[config.mk]
export PLATFORM = asap7
export DESIGN_NAME = memory_arbiter
export DESIGN_NICKNAME = d
export VERILOG_FILES = /design/src/rtl/cpu_types_pkg.sv /design/src/rtl/access_timer.sv /design/src/rtl/memory_arbiter.sv
export SDC_FILE = /design/constraint.sdc
export NUM_CORES = 1
export LEC_CHECK = 0
export ABC_CLOCK_PERIOD_IN_PS = 330
export BUFFER_PORTS_ARGS = -buffer_cell BUFx2_ASAP7_75t_R
export CORE_UTILIZATION = 53
export CORNER = TC
export DETAILED_ROUTE_END_ITERATION = 10
export HOLD_SLACK_MARGIN = 15.0
export PLACE_DENSITY = 0.86
export SLEW_MARGIN = 20
export SYNTH_ARGS = -nofsm -noshare
export SYNTH_HDL_FRONTEND = slang
export SYNTH_SLANG_ARGS = --single-unit
export TNS_END_PERCENT = 1
[constraint.sdc]
# times in ps, capacitances in fF
create_clock -name CLK -period 330 [get_ports CLK]
set_input_delay 0 -clock CLK [delete_from_list [all_inputs] [get_ports CLK]]
set_output_delay 0 -clock CLK [all_outputs]
set_load 0.5 [all_outputs]
[src/rtl/cpu_types_pkg.sv]
// Shared CPU types: RAM handshake states, word type and the memory arbiter's
// state and operation encodings.
package cpu_types_pkg;

    typedef logic [31:0] word_t;

    typedef enum logic [1:0] {
        FREE   = 2'd0,
        BUSY   = 2'd1,
        ACCESS = 2'd2,
        ERROR  = 2'd3
    } ramstate_t;

    typedef enum logic [1:0] {
        IDLE  = 2'd0,
        DATA  = 2'd1,
        INSTR = 2'd2,
        HIT   = 2'd3
    } arb_state_t;

    typedef enum logic [1:0] {
        OP_READ  = 2'd0,
        OP_WRITE = 2'd1,
        OP_FETCH = 2'd2
    } arb_op_t;

    // Load value returned when an access ends in ERROR or times out.
    localparam word_t ERR_WORD_DEFAULT = 32'hBAD1BAD1;

endpackage

[src/rtl/access_timer.sv]
// Saturating wait counter for one RAM access. Held at zero while clear is high,
// counts cycles while enable is high, and flags the last allowed cycle.
module access_timer #(
    parameter int TIMEOUT_CYCLES = 16,
    localparam int W = $clog2(TIMEOUT_CYCLES + 1)
) (
    input  logic clk,
    input  logic rst_n,
    input  logic clear,
    input  logic enable,
    output logic tc
);

    localparam logic [W-1:0] CNT_MAX = {W{1'b1}};
    localparam logic [W-1:0] TC_VAL  = W'(TIMEOUT_CYCLES - 1);

    logic [W-1:0] count_q;
    logic [W-1:0] count_d;

    // Next count: clear has priority, otherwise increment without wrapping.
    always_comb begin
        count_d = count_q;
        if (clear) begin
            count_d = '0;
        end else if (enable && (count_q != CNT_MAX)) begin
            count_d = count_q + 1'b1;
        end
    end

    // Count register.
    always_ff @(posedge clk or negedge rst_n) begin
        if (!rst_n) begin
            count_q <= '0;
        end else begin
            count_q <= count_d;
        end
    end

    assign tc = (count_q == TC_VAL);

endmodule

[src/rtl/memory_arbiter.sv]
// Single-port RAM arbiter between instruction fetch and data read/write.
// Data requests win over fetches. Every access is bounded by a timeout, and
// completion is reported through a one-cycle HIT state so a request dropped
// on the hit edge is never sampled again.
module memory_arbiter
    import cpu_types_pkg::*;
#(
    parameter int    TIMEOUT_CYCLES = 16,
    parameter word_t ERR_WORD       = ERR_WORD_DEFAULT
) (
    input  logic        CLK,
    input  logic        nRST,
    input  logic        iREN,
    input  logic [31:0] iaddr,
    input  logic        dREN,
    input  logic        dWEN,
    input  logic [31:0] daddr,
    input  logic [31:0] dstore,
    output logic        ihit,
    output logic        dhit,
    output logic [31:0] iload,
    output logic [31:0] dload,
    output logic        ramREN,
    output logic        ramWEN,
    output logic [31:0] ramaddr,
    output logic [31:0] ramstore,
    input  logic [31:0] ramload,
    input  ramstate_t   ramstate,
    output logic        err
);

    arb_state_t state_q, state_d;
    arb_op_t    op_q, op_d;
    word_t      addr_q, addr_d;
    word_t      store_q, store_d;
    word_t      iload_q, iload_d;
    word_t      dload_q, dload_d;
    logic       err_q, err_d;

    logic in_access;
    logic timeout;

    assign in_access = (state_q == DATA) || (state_q == INSTR);

    access_timer #(
        .TIMEOUT_CYCLES(TIMEOUT_CYCLES)
    ) u_timer (
        .clk    (CLK),
        .rst_n  (nRST),
        .clear  (!in_access),
        .enable (in_access),
        .tc     (timeout)
    );

    // Next state, request latching and load/err capture.
    always_comb begin
        state_d = state_q;
        op_d    = op_q;
        addr_d  = addr_q;
        store_d = store_q;
        iload_d = iload_q;
        dload_d = dload_q;
        err_d   = err_q;
        case (state_q)
            IDLE: begin
                if (dREN || dWEN) begin
                    op_d    = dWEN ? OP_WRITE : OP_READ;
                    addr_d  = daddr;
                    store_d = dstore;
                    state_d = DATA;
                end else if (iREN) begin
                    op_d    = OP_FETCH;
                    addr_d  = iaddr;
                    state_d = INSTR;
                end
            end
            DATA, INSTR: begin
                if (ramstate == ACCESS) begin
                    if (op_q == OP_READ) begin
                        dload_d = ramload;
                    end else if (op_q == OP_FETCH) begin
                        iload_d = ramload;
                    end
                    state_d = HIT;
                end else if ((ramstate == ERROR) || timeout) begin
                    // A failed write has nothing to return, so dload keeps its value.
                    if (op_q == OP_READ) begin
                        dload_d = ERR_WORD;
                    end else if (op_q == OP_FETCH) begin
                        iload_d = ERR_WORD;
                    end
                    err_d   = 1'b1;
                    state_d = HIT;
                end
            end
            HIT: begin
                state_d = IDLE;
            end
            default: begin
                state_d = IDLE;
            end
        endcase
    end

    // State and latched-request registers.
    always_ff @(posedge CLK or negedge nRST) begin
        if (!nRST) begin
            state_q <= IDLE;
            op_q    <= OP_READ;
            addr_q  <= '0;
            store_q <= '0;
            iload_q <= '0;
            dload_q <= '0;
            err_q   <= 1'b0;
        end else begin
            state_q <= state_d;
            op_q    <= op_d;
            addr_q  <= addr_d;
            store_q <= store_d;
            iload_q <= iload_d;
            dload_q <= dload_d;
            err_q   <= err_d;
        end
    end

    // RAM and hit outputs decoded from the current state and latched op.
    always_comb begin
        ramREN   = 1'b0;
        ramWEN   = 1'b0;
        ramaddr  = '0;
        ramstore = '0;
        ihit     = 1'b0;
        dhit     = 1'b0;
        case (state_q)
            DATA: begin
                ramaddr = addr_q;
                if (op_q == OP_WRITE) begin
                    ramWEN   = 1'b1;
                    ramstore = store_q;
                end else begin
                    ramREN = 1'b1;
                end
            end
            INSTR: begin
                ramaddr = addr_q;
                ramREN  = 1'b1;
            end
            HIT: begin
                ihit = (op_q == OP_FETCH);
                dhit = (op_q != OP_FETCH);
            end
            default: begin
            end
        endcase
    end

    assign iload = iload_q;
    assign dload = dload_q;
    assign err   = err_q;

endmodule

==> results of run 1 <==
## worst paths after layout
check | slack, ps | end | cells past startpoint | start
setup / recovery | 0.2 | ramstore[5] | 6 | state_q[1]
hold / removal | 16 | dload[8] | 6 | ramstate[0]
setup reg to reg | 17 | dload[2] | 6 | state_q[1]
hold reg to reg | 76 | u_timer.count_q[4] | 1 | u_timer.count_q[4]
max in group asynchronous | 204 | store_q[5] | 9 | nRST
min in group asynchronous | 20 | dload[25] | 7 | nRST
## worst max-delay path: stages (launching register included)
cell	delay, ps
DFFASRHQNx1	61
BUFx3	30
INVx2	16
OR4x1	41
BUFx10	34
NOR2x1	24
BUFx2	24
## registers in the layout, indices dropped and copies added (netlist names)
name             cells
addr_q              32
dload               32
iload               32
store_q             32
u_timer.count_q      5
op_q                 2
state_q              2
err                  1
## through the flow
| stage | cells | power, mW |
|---|---|---|
| after floorplan | 908 | 2.000 |
| after global placement | 1238 | 2.381 |
| after detailed placement | 1238 | 2.407 |
| after CTS | 1527 | 3.067 |
| after global routing | 1831 | 3.459 |
| final | 1831 | 3.391 |
## area by class of cell
| class | instances | area, sq um | area share |
|---|---|---|---|
| repair buffers | 855 | 63.79 | 0.3473 |
| flip-flops and latches | 138 | 52.31 | 0.2848 |
| multi-input cells | 438 | 47.62 | 0.2592 |
| tie cells | 138 | 6.036 | 0.03286 |
| inverters | 124 | 5.453 | 0.02969 |
| clock buffers | 18 | 3.572 | 0.01945 |
| well taps | 106 | 3.091 | 0.01683 |
| clock inverters | 14 | 1.808 | 0.009843 |
## logic make-up (layout without fill, tap and decap cells)
group | after synthesis | after routing | synth area share
compound gates | 281 | 281 | 0.3028
other cells | 1 | 138 | 0.0003955
simple gates | 155 | 155 | 0.1241
flops | 138 | 138 | 0.4730
xor+xnor | 2 | 2 | 0.003164
buf+inv | 194 | 1011 | 0.09651
## layer usage
layer / up-vias / track usage / part of all wire / wire, microns
M7: - / 0 / 0 / 0
M6: 0 / 0 / 0 / 0
M5: 2 / 0.05325 / 0.063 / 278
M4: 281 / 0.06607 / 0.16 / 730
M3: 1641 / 0.3117 / 0.53 / 2335
M2: 6546 / 0.2897 / 0.25 / 1101
M1: 4358 / - / - / -
## cell usage in the layout (no fill, tap or decap), types with 2 or more instances in the layout
master,count
BUFx12f,2
OA21x2,86
OA211x2,40
NAND2x1,6
INVx4,3
BUFx10,18
INVx1,122
AO21x1,68
BUFx6f,9
AND2x2,35
NOR2x1,67
INVx6,3
AND3x1,2
DFFASRHQNx1,138
BUFx3,18
INVx3,3
AND5x1,2
INVx2,2
OR4x1,5
AOI21x1,3
OA31x2,18
AOI211x1,36
BUFx2,824
INVx5,3
AO32x1,28
OR3x1,35
BUFx4,2
TIEHIx1,138
## power by group through the flow
stage | combinational [mW] | sequential, mW | clock [mW]
2_1_floorplan | 1.08 | 0.919 | 0
4_1_cts | 1.65 | 0.935 | 0.478
6_report | 1.94 | 0.962 | 0.490
3_3_place_gp | 1.44 | 0.939 | 0
5_1_grt | 1.99 | 0.968 | 0.500
3_5_place_dp | 1.46 | 0.945 | 0
## what timing repair did
item,4_1_cts,5_1_grt
cloned,0,0
endpoints found under the hold margin,270,105
setup endpoints to repair,25,34
setup buffers,1,0
resized for setup,2,3
hold buffers,256,302
==> impl_metrics.csv, run 1 <==
group,metric,value,unit
placement,io_buffer_count,267,
critical_path,signal_arrival_time_at_the_worst_endpoint,330,ps
timing,post_route_skew,5.012,ps
clocking,cts_root_buffer,"BUFx4",
clocking,tritoncts.num_buffers,17,
detailed_routing,drt_iter0_drc,319,
synth,synth_largest_area_cell,"DFFASRHQNx1",
die,die-width,16.45,microns
power_and_ir_drop,sequentialPowerShare,0.284,
final_layout,final_core_util,0.8903,
timing,slew_headroom,0.6635,
power_and_ir_drop,irDropWorstVdd,0.006975,V
power_and_ir_drop,p_leak,136.8,nW
clocking,cts-htree-levels,4,
global_routing,grt_start_max_net_pins,52,
clocking,cts_tree,"done",
critical_path,critPathCaptureType,"output port",
power_and_ir_drop,switching_share,0.3779,
timing,timing.final.hold_violations,0,
global_routing,grt_first_pass_wirelength,5.027,mm
die,die_height,16.45,microns
synth,synth.most_common_cell,"DFFASRHQNx1",
timing,final.min_clock_period,329.8,ps
global_routing,grt_overflow,0,
critical_path,setup.worst_path.class,"reg -> out",
synth,synth_area_leaders,"DFFASRHQNx1, OA21x2, AOI211x1",
placement,pre_cts_ws,57.16,ps
timing,timing.final.crit_share,0.9995,
worst_hold_path,timing.hold.worst.class,"in -> reg",
critical_path,max_fanout_on_critical_path,33,
synth,syn-mean-instance-area,0.1434,sq um
timing,fin_worst_hold_slack,15.78,ps
synth,synth_common_cells,"DFFASRHQNx1, INVx1, OA21x2",
synth,synth_cells,771,
synth,post_synthesis_async_set_or_reset_flop_share,1.000,
synth,area_share_of_the_largest_cell_type_after_synthesis,0.4730,
detailed_routing,avgViaCountPerCell,7.006,
detailed_routing,final_antenna_net_count,0,
critical_path,critical_path.startpoint_type,"flop",
power_and_ir_drop,netSwitchingPower,1.282,mW
die,die_area,270.4,sq um
final_layout,final_net_count,1847,
clocking,cts_buffer_depth,2,
power_and_ir_drop,power_density,18460,mW/mm^2
critical_path,worst_ep_required_time,330,ps
timing,timing_worst_slew_pin_value,107.7,ps
timing,maxClockFrequency,3032,MHz
placement,place.gp.congestion,0.5746,
clocking,insertion_delay,84,ps
timing,finalMaxSlewViolations,0,
power_and_ir_drop,p_int,2.109,mW
placement,placement.cell_area,136.9,sq um
power_and_ir_drop,power.share.clock,0.144,
outcome,outcome,"complete, no violations",
final_layout,antenna-diode-count,0,
synth,synth.ff_latch_count,138,
timing,setup_viol,0,
die,initial_utilization,0.5360,
run,max_cap_violations,0,
die,fp.coreArea,206.3,sq um
final_layout,final_cell_area,183.7,sq um
final_layout,layout-area-overhead-vs-synth,66.09,%
synth,post_synth_num_cell_types,25,
detailed_routing,route.detailed.wl_per_inst,2.428,microns
die,num_rows,53,
clocking,clk_pin_slew_worst_paths,17,ps
power_and_ir_drop,p_comb_frac,0.572,
synth,synth_sequential_area_ratio,0.4730,
global_routing,grtUsageTotal,0.1468,
final_layout,filler_cell_count,581,
timing,finalWorstSetupSlack,0.1753,ps
timing,totalNegativeSetupSlack,0,ps
detailed_routing,num_vias,12830,
synth,mappedNetlistArea,110.6,sq um
synth,synth-main-ff-cell,"DFFASRHQNx1",
placement,hpwl,1.941,mm
detailed_routing,drt_drc_violations_left,0,
detailed_routing,finalWirelength,4.446,mm
clocking,cts_sinks,138,
final_layout,final_layout_size_suffix_gt1_frac,0.6203,
die,io-pin-count,268,
detailed_routing,drt_pre_antenna_iters,4,
synth,ys.warnings.count,1,
global_routing,grt_pass1_vias,10250,
Note: power is estimated with default switching activity, not from simulation.
==> run 2, diff against run 1 <==
--- a/config.mk
+++ b/config.mk
@@ -12,6 +12,7 @@
 export DETAILED_ROUTE_END_ITERATION = 10
 export HOLD_SLACK_MARGIN = 15.0
 export PLACE_DENSITY = 0.86
+export SETUP_SLACK_MARGIN = 40.0
 export SLEW_MARGIN = 20
 export SYNTH_ARGS = -nofsm -noshare
 export SYNTH_HDL_FRONTEND = slang
==> impl_metrics.csv, run 2 (synthesis results as in run 1) <==
group,metric,value,unit
final_layout,final_net_count,1846,
timing,timing_worst_slew_pin_value,106.9,ps
die,fp.coreArea,206.3,sq um
detailed_routing,finalWirelength,4.413,mm
power_and_ir_drop,irDropWorstVdd,0.007416,V
timing,slew_headroom,0.6660,
clocking,tritoncts.num_buffers,17,
critical_path,reg2reg_depth,6,
final_layout,antenna-diode-count,0,
clocking,cts-htree-levels,4,
power_and_ir_drop,p_leak,137.4,nW
critical_path,worst_ep_required_time,330,ps
die,io-pin-count,268,
clocking,cts_root_buffer,"BUFx4",
die,initial_utilization,0.5360,
detailed_routing,drt_iter0_drc,420,
placement,place.gp.congestion,0.5746,
clocking,cts_tree,"done",
critical_path,r2r_slack,30,ps
detailed_routing,drt_pre_antenna_iters,4,
timing,final.min_clock_period,309.0,ps
timing,setup_viol,0,
clocking,insertion_delay,85,ps
timing,post_route_skew,5.219,ps
detailed_routing,route.detailed.wl_per_inst,2.411,microns
detailed_routing,drt_drc_violations_left,0,
timing,timing.final.hold_violations,0,
timing,rsz0062_at_grt,"yes",
critical_path,critical_path.reg2reg.endpoint,"store_q[29]",
power_and_ir_drop,power_density,17460,mW/mm^2
final_layout,final_core_util,0.8931,
global_routing,grt_start_max_net_pins,52,
detailed_routing,avgViaCountPerCell,7.058,
global_routing,grt_pass1_vias,10100,
final_layout,layout.cells.most_common_list,"BUFx2, DFFASRHQNx1, TIEHIx1",
die,die-width,16.45,microns
placement,io_buffer_count,267,
detailed_routing,final_antenna_net_count,0,
critical_path,path_cells,"INVx2, BUFx4f, NAND2x1, AO21x1, BUFx2",
critical_path,critical_path.startpoint_type,"flop",
clocking,cts_buffer_depth,2,
critical_path,endpoint,"ramREN",
critical_path,setup.worst_path.class,"reg -> out",
die,die_height,16.45,microns
clocking,clk_pin_slew_worst_paths,17,ps
detailed_routing,num_vias,12920,
global_routing,grtUsageTotal,0.1488,
final_layout,mostFrequentLayoutCell,"BUFx2",
critical_path,critPathCaptureType,"output port",
timing,timing.final.crit_share,0.9364,
global_routing,grt_first_pass_wirelength,5.089,mm
final_layout,final_layout_size_suffix_gt1_frac,0.6212,
critical_path,timing.rr.start,"state_q[0]",
die,num_rows,53,
timing,fin_worst_hold_slack,18.84,ps
worst_hold_path,timing.hold.worst.class,"in -> async",
final_layout,filler_cell_count,569,
timing,maxClockFrequency,3236,MHz
placement,hpwl,1.941,mm
timing,finalMaxSlewViolations,0,
final_layout,layout-area-overhead-vs-synth,66.62,%
critical_path,signal_arrival_time_at_the_worst_endpoint,309,ps
die,die_area,270.4,sq um
clocking,cts_sinks,138,
critical_path,max_fanout_on_critical_path,16,
global_routing,grt_overflow,0,
timing,totalNegativeSetupSlack,0,ps
outcome,outcome,"complete, no violations",
run,max_cap_violations,0,
critical_path,cp-startpoint,"op_q[0]",
critical_path,max_stage_delay,81,ps
critical_path,critical-path-slowest-cell,"DFFASRHQNx1",
==> run 2: layout make-up <==
type | instances | area, sq um | share of cell area
Tie cell | 138 | 6.036 | 0.03276
Clock buffer | 18 | 3.572 | 0.01939
Multi-Input combinational cell | 438 | 47.63 | 0.2585
Sequential cell | 138 | 52.31 | 0.2839
Clock inverter | 14 | 1.808 | 0.009812
Tap cell | 106 | 3.091 | 0.01677
Timing Repair Buffer | 854 | 64.33 | 0.3491
Inverter | 124 | 5.482 | 0.02975
==> run 2: how the worst min path moves through the flow <==
stage / slack (ps) / from / end / cells after the start
global route: 16 / dstore[19] / store_q[19] / 7
global placement: 25 / dstore[7] / store_q[7] / 2
detailed placement: 25 / dstore[7] / store_q[7] / 2
finish: 19 / nRST / dload[25] / 7
floorplan: -21 / nRST / addr_q[0] / 0
CTS: -42 / daddr[11] / addr_q[11] / 3
==> run 2: repair_timing <==
action | in CTS | in global routing
resized for setup | 28 | 3
hold endpoints to repair | 270 | 114
setup buffers | 4 | 1
cloned | 3 | 0
endpoints found under the setup margin | 67 | 134
pin swaps | 1 | 1
hold buffers | 259 | 291
==> run 2: report_power, final <==
| part | internal [mW] | switching, mW | total (mW) |
|---|---|---|---|
| clock | 0.249 | 0.238 | 0.487 |
| sequential | 0.793 | 0.168 | 0.961 |
| combinational | 0.950 | 0.820 | 1.77 |
==> run 2: stage by stage <==
| stage | std cells | setup slack (ps) | power [mW] | instance area [sq um] |
|---|---|---|---|---|
| after floorplan | 908 | 76.66 | 2.000 | 116.6 |
| after global placement | 1238 | 60.65 | 2.381 | 136.9 |
| after detailed placement | 1238 | 57.16 | 2.407 | 136.9 |
| after CTS | 1536 | 23.40 | 3.001 | 162.4 |
| after global routing | 1830 | 10.26 | 3.281 | 184.3 |
| final | 1830 | 20.98 | 3.218 | 184.3 |
==> run 2: critical path: cells and delay by family (launching register included) <==
family | cells | cell delay (ps)
AND/OR/NAND/NOR | 1 | 14
AO/OA/AOI/OAI | 1 | 23
flip-flops | 1 | 81
buffers and inverters | 3 | 97
==> run 2: metal layers <==
metal | up-vias | wire length, microns | global-route usage
M4 | 317 | 803 | 0.06563
M6 | 0 | 0 | 0
M3 | 1766 | 2273 | 0.3189
M7 | - | 0 | 0
M1 | 4356 | - | -
M2 | 6478 | 1068 | 0.2971
M5 | 0 | 267 | 0.04730
==> run 3, diff against run 2 <==
--- a/config.mk
+++ b/config.mk
@@ -7,14 +7,16 @@
 export LEC_CHECK = 0
 export ABC_CLOCK_PERIOD_IN_PS = 330
 export BUFFER_PORTS_ARGS = -buffer_cell BUFx2_ASAP7_75t_R
-export CORE_UTILIZATION = 53
+export CORE_UTILIZATION = 52
 export CORNER = TC
 export DETAILED_ROUTE_END_ITERATION = 10
 export HOLD_SLACK_MARGIN = 15.0
-export PLACE_DENSITY = 0.86
+export PLACE_DENSITY = 0.85
 export SETUP_SLACK_MARGIN = 40.0
 export SLEW_MARGIN = 20
 export SYNTH_ARGS = -nofsm -noshare
 export SYNTH_HDL_FRONTEND = slang
+export SYNTH_HIERARCHICAL = 1
+export SYNTH_MINIMUM_KEEP_SIZE = 0
 export SYNTH_SLANG_ARGS = --single-unit
 export TNS_END_PERCENT = 1
==> impl_metrics.csv, run 3 <==
group,metric,value,unit
outcome,outcome,"complete, no violations",
timing,finalWorstSetupSlack,4.092,ps
final_layout,mostFrequentLayoutCell,"BUFx2",
final_layout,layout-area-overhead-vs-synth,73.86,%
critical_path,r2r_slack,22,ps
timing,post_route_skew,4.605,ps
synth,post_synth_num_cell_types,29,
critical_path,critPathCaptureType,"output port",
detailed_routing,drt_pre_antenna_iters,4,
timing,timing.final.hold_violations,0,
worst_hold_path,timing.hold.worst.class,"in -> reg",
timing,timing.final.crit_share,0.9876,
timing,rsz0062_at_grt,"yes",
detailed_routing,route.detailed.wl_per_inst,2.262,microns
critical_path,cp-startpoint,"state_q[0]",
critical_path,critical_path.startpoint_type,"flop",
clocking,insertion_delay,83,ps
detailed_routing,drt_drc_violations_left,0,
critical_path,critPathBufInv,3,
synth,synth_area_leaders,"DFFASRHQNx1, NOR2x1, OA21x2",
critical_path,worst_ep_required_time,330,ps
placement,place.gp.congestion,0.5577,
timing,maxClockFrequency,3068,MHz
synth,synth-main-ff-cell,"DFFASRHQNx1",
power_and_ir_drop,irDropWorstVdd,0.009811,V
timing,timing_worst_slew_pin_value,132.6,ps
die,die_height,15.81,microns
clocking,cts_sinks,138,
detailed_routing,finalWirelength,3.954,mm
clocking,cts_tree,"done",
timing,totalNegativeSetupSlack,0,ps
timing,final.min_clock_period,325.9,ps
detailed_routing,avgViaCountPerCell,6.634,
synth,area_share_of_the_largest_cell_type_after_synthesis,0.5275,
synth,synth_sequential_area_ratio,0.5275,
synth,synth.most_common_cell,"DFFASRHQNx1",
die,die-width,15.81,microns
final_layout,layout.cells.most_common_list,"BUFx2, DFFASRHQNx1, TIEHIx1",
worst_hold_path,hold-path-endpoint,"addr_q[14]",
timing,finalMaxSlewViolations,0,
placement,io_buffer_count,267,
synth,mappedNetlistArea,99.17,sq um
global_routing,grt_pass1_vias,8807,
global_routing,grtUsageTotal,0.1334,
critical_path,setup.worst_path.class,"reg -> out",
die,fp.coreArea,185.9,sq um
clocking,clk_pin_slew_worst_paths,16,ps
timing,setup_viol,0,
final_layout,antenna-diode-count,0,
critical_path,path_delay_family,"buffers and inverters",
clocking,cts_buffer_depth,2,
detailed_routing,num_vias,11600,
power_and_ir_drop,power_density,17240,mW/mm^2
final_layout,final_net_count,1772,
global_routing,grt_start_max_net_pins,66,
timing,slew_headroom,0.5856,
detailed_routing,final_antenna_net_count,0,
placement,hpwl,1.660,mm
run,max_cap_violations,0,
synth,syn-mean-instance-area,0.1425,sq um
global_routing,grt_first_pass_wirelength,4.264,mm
detailed_routing,drt_iter0_drc,288,
global_routing,grt_overflow,0,
die,die_area,250.0,sq um
synth,synth_cells,696,
critical_path,reg2reg_depth,7,
synth,synth.ff_latch_count,138,
clocking,tritoncts.num_buffers,17,
clocking,cts_root_buffer,"BUFx4",
power_and_ir_drop,p_leak,137.9,nW
critical_path,path_cells,"BUFx3, XNOR2x2, BUFx16f, NOR2x1, BUFx2",
synth,post_synthesis_async_set_or_reset_flop_share,1.000,
final_layout,final_layout_size_suffix_gt1_frac,0.5989,
critical_path,critical-path-slowest-cell,"DFFASRHQNx1",
synth,synth_largest_area_cell,"DFFASRHQNx1",
die,initial_utilization,0.5335,
clocking,cts-htree-levels,4,
worst_hold_path,hold-path-cell-count,7,
placement,pre_cts_ws,30.19,ps
worst_hold_path,hold_path.startpoint,"daddr[14]",
synth,ys.warnings.count,33,
critical_path,max_fanout_on_critical_path,38,
critical_path,critical_path.reg2reg.endpoint,"iload[1]",
critical_path,timing.rr.start,"u_timer/count_q[2]",
critical_path,signal_arrival_time_at_the_worst_endpoint,326,ps
die,io-pin-count,268,
power_and_ir_drop,total_power,2.973,mW
die,num_rows,50,
synth,synth_common_cells,"DFFASRHQNx1, INVx1, NOR2x1",
critical_path,max_stage_delay,61,ps
-- run 3: area by class of cell --
class | count | area (sq um)
well taps | 100 | 2.916
tie cells | 138 | 6.036
clock inverters | 9 | 0.7727
multi-input cells | 401 | 39.09
flip-flops and latches | 138 | 52.31
clock buffers | 21 | 4.126
fillers | 532 | 13.47
inverters | 110 | 4.884
repair buffers | 831 | 62.29
-- run 3: worst max path at each step --
stage                             end  slack [ps]  depth (start not counted)
after global placement      dload[12]          35                          7
after detailed placement     iload[1]          30                          7
after global routing      ramaddr[14]           5                          5
after floorplan             iload[26]          42                          7
after CTS                 ramstore[7]          32                          5
final                     ramaddr[14]           4                          5
-- run 3: where the power goes --
group	switching [mW]	internal, mW	total [mW]
Combinational	0.719	0.742	1.46
Clock	0.210	0.270	0.479
Sequential	0.177	0.855	1.03
Total	1.11	1.87	2.97
-- run 3: kinds of logic (layout without fill, tap and decap cells) --
group | after synthesis | count (layout) | share of synthesized area
and+or+nand+nor | 209 | 209 | 0.1866
AOI/OAI and AO/OA | 191 | 191 | 0.1999
buffers and inverters | 155 | 971 | 0.08350
DFF | 138 | 138 | 0.5275
other | 2 | 138 | 0.0008821
xor gates and xnor gates | 1 | 1 | 0.001617
-- run 3: timing repair --
action                                 CTS  global route
pin swaps                                1             1
setup endpoints to repair              114           158
gates resized for setup                 27            11
endpoints found under the hold margin  242           132
cloned                                   3             0
setup buffers                            7             1
hold buffers                           243           292
-- run 3: layer usage --
metal	up-vias	global-route usage	routed length, microns
M7	-	0	6
M6	2	0	8
M5	8	0.05321	335
M4	299	0.05247	540
M3	1404	0.2786	2106
M2	5896	0.2708	957
M1	3988	-	-
-- run 3: worst min-delay path: stages --
cell and delay (ps):
BUFx2 15, BUFx2 18, BUFx2 18, INVx1 7, BUFx2 16, OA211x2 25
AOI21x1 8
-- run 3: metrics by stage --
stage | instances | area (sq um) | hold slack (ps) | util
global placement | 1170 | 125.8 | 24.59 | 0.6767
global route | 1748 | 172.4 | 7.855 | 0.9275
floorplan | 832 | 105.1 | -21.16 | -
finish | 1748 | 172.4 | 7.952 | 0.9275
CTS | 1453 | 149.9 | -45.59 | 0.8063
detailed placement | 1170 | 125.8 | 24.82 | 0.6767
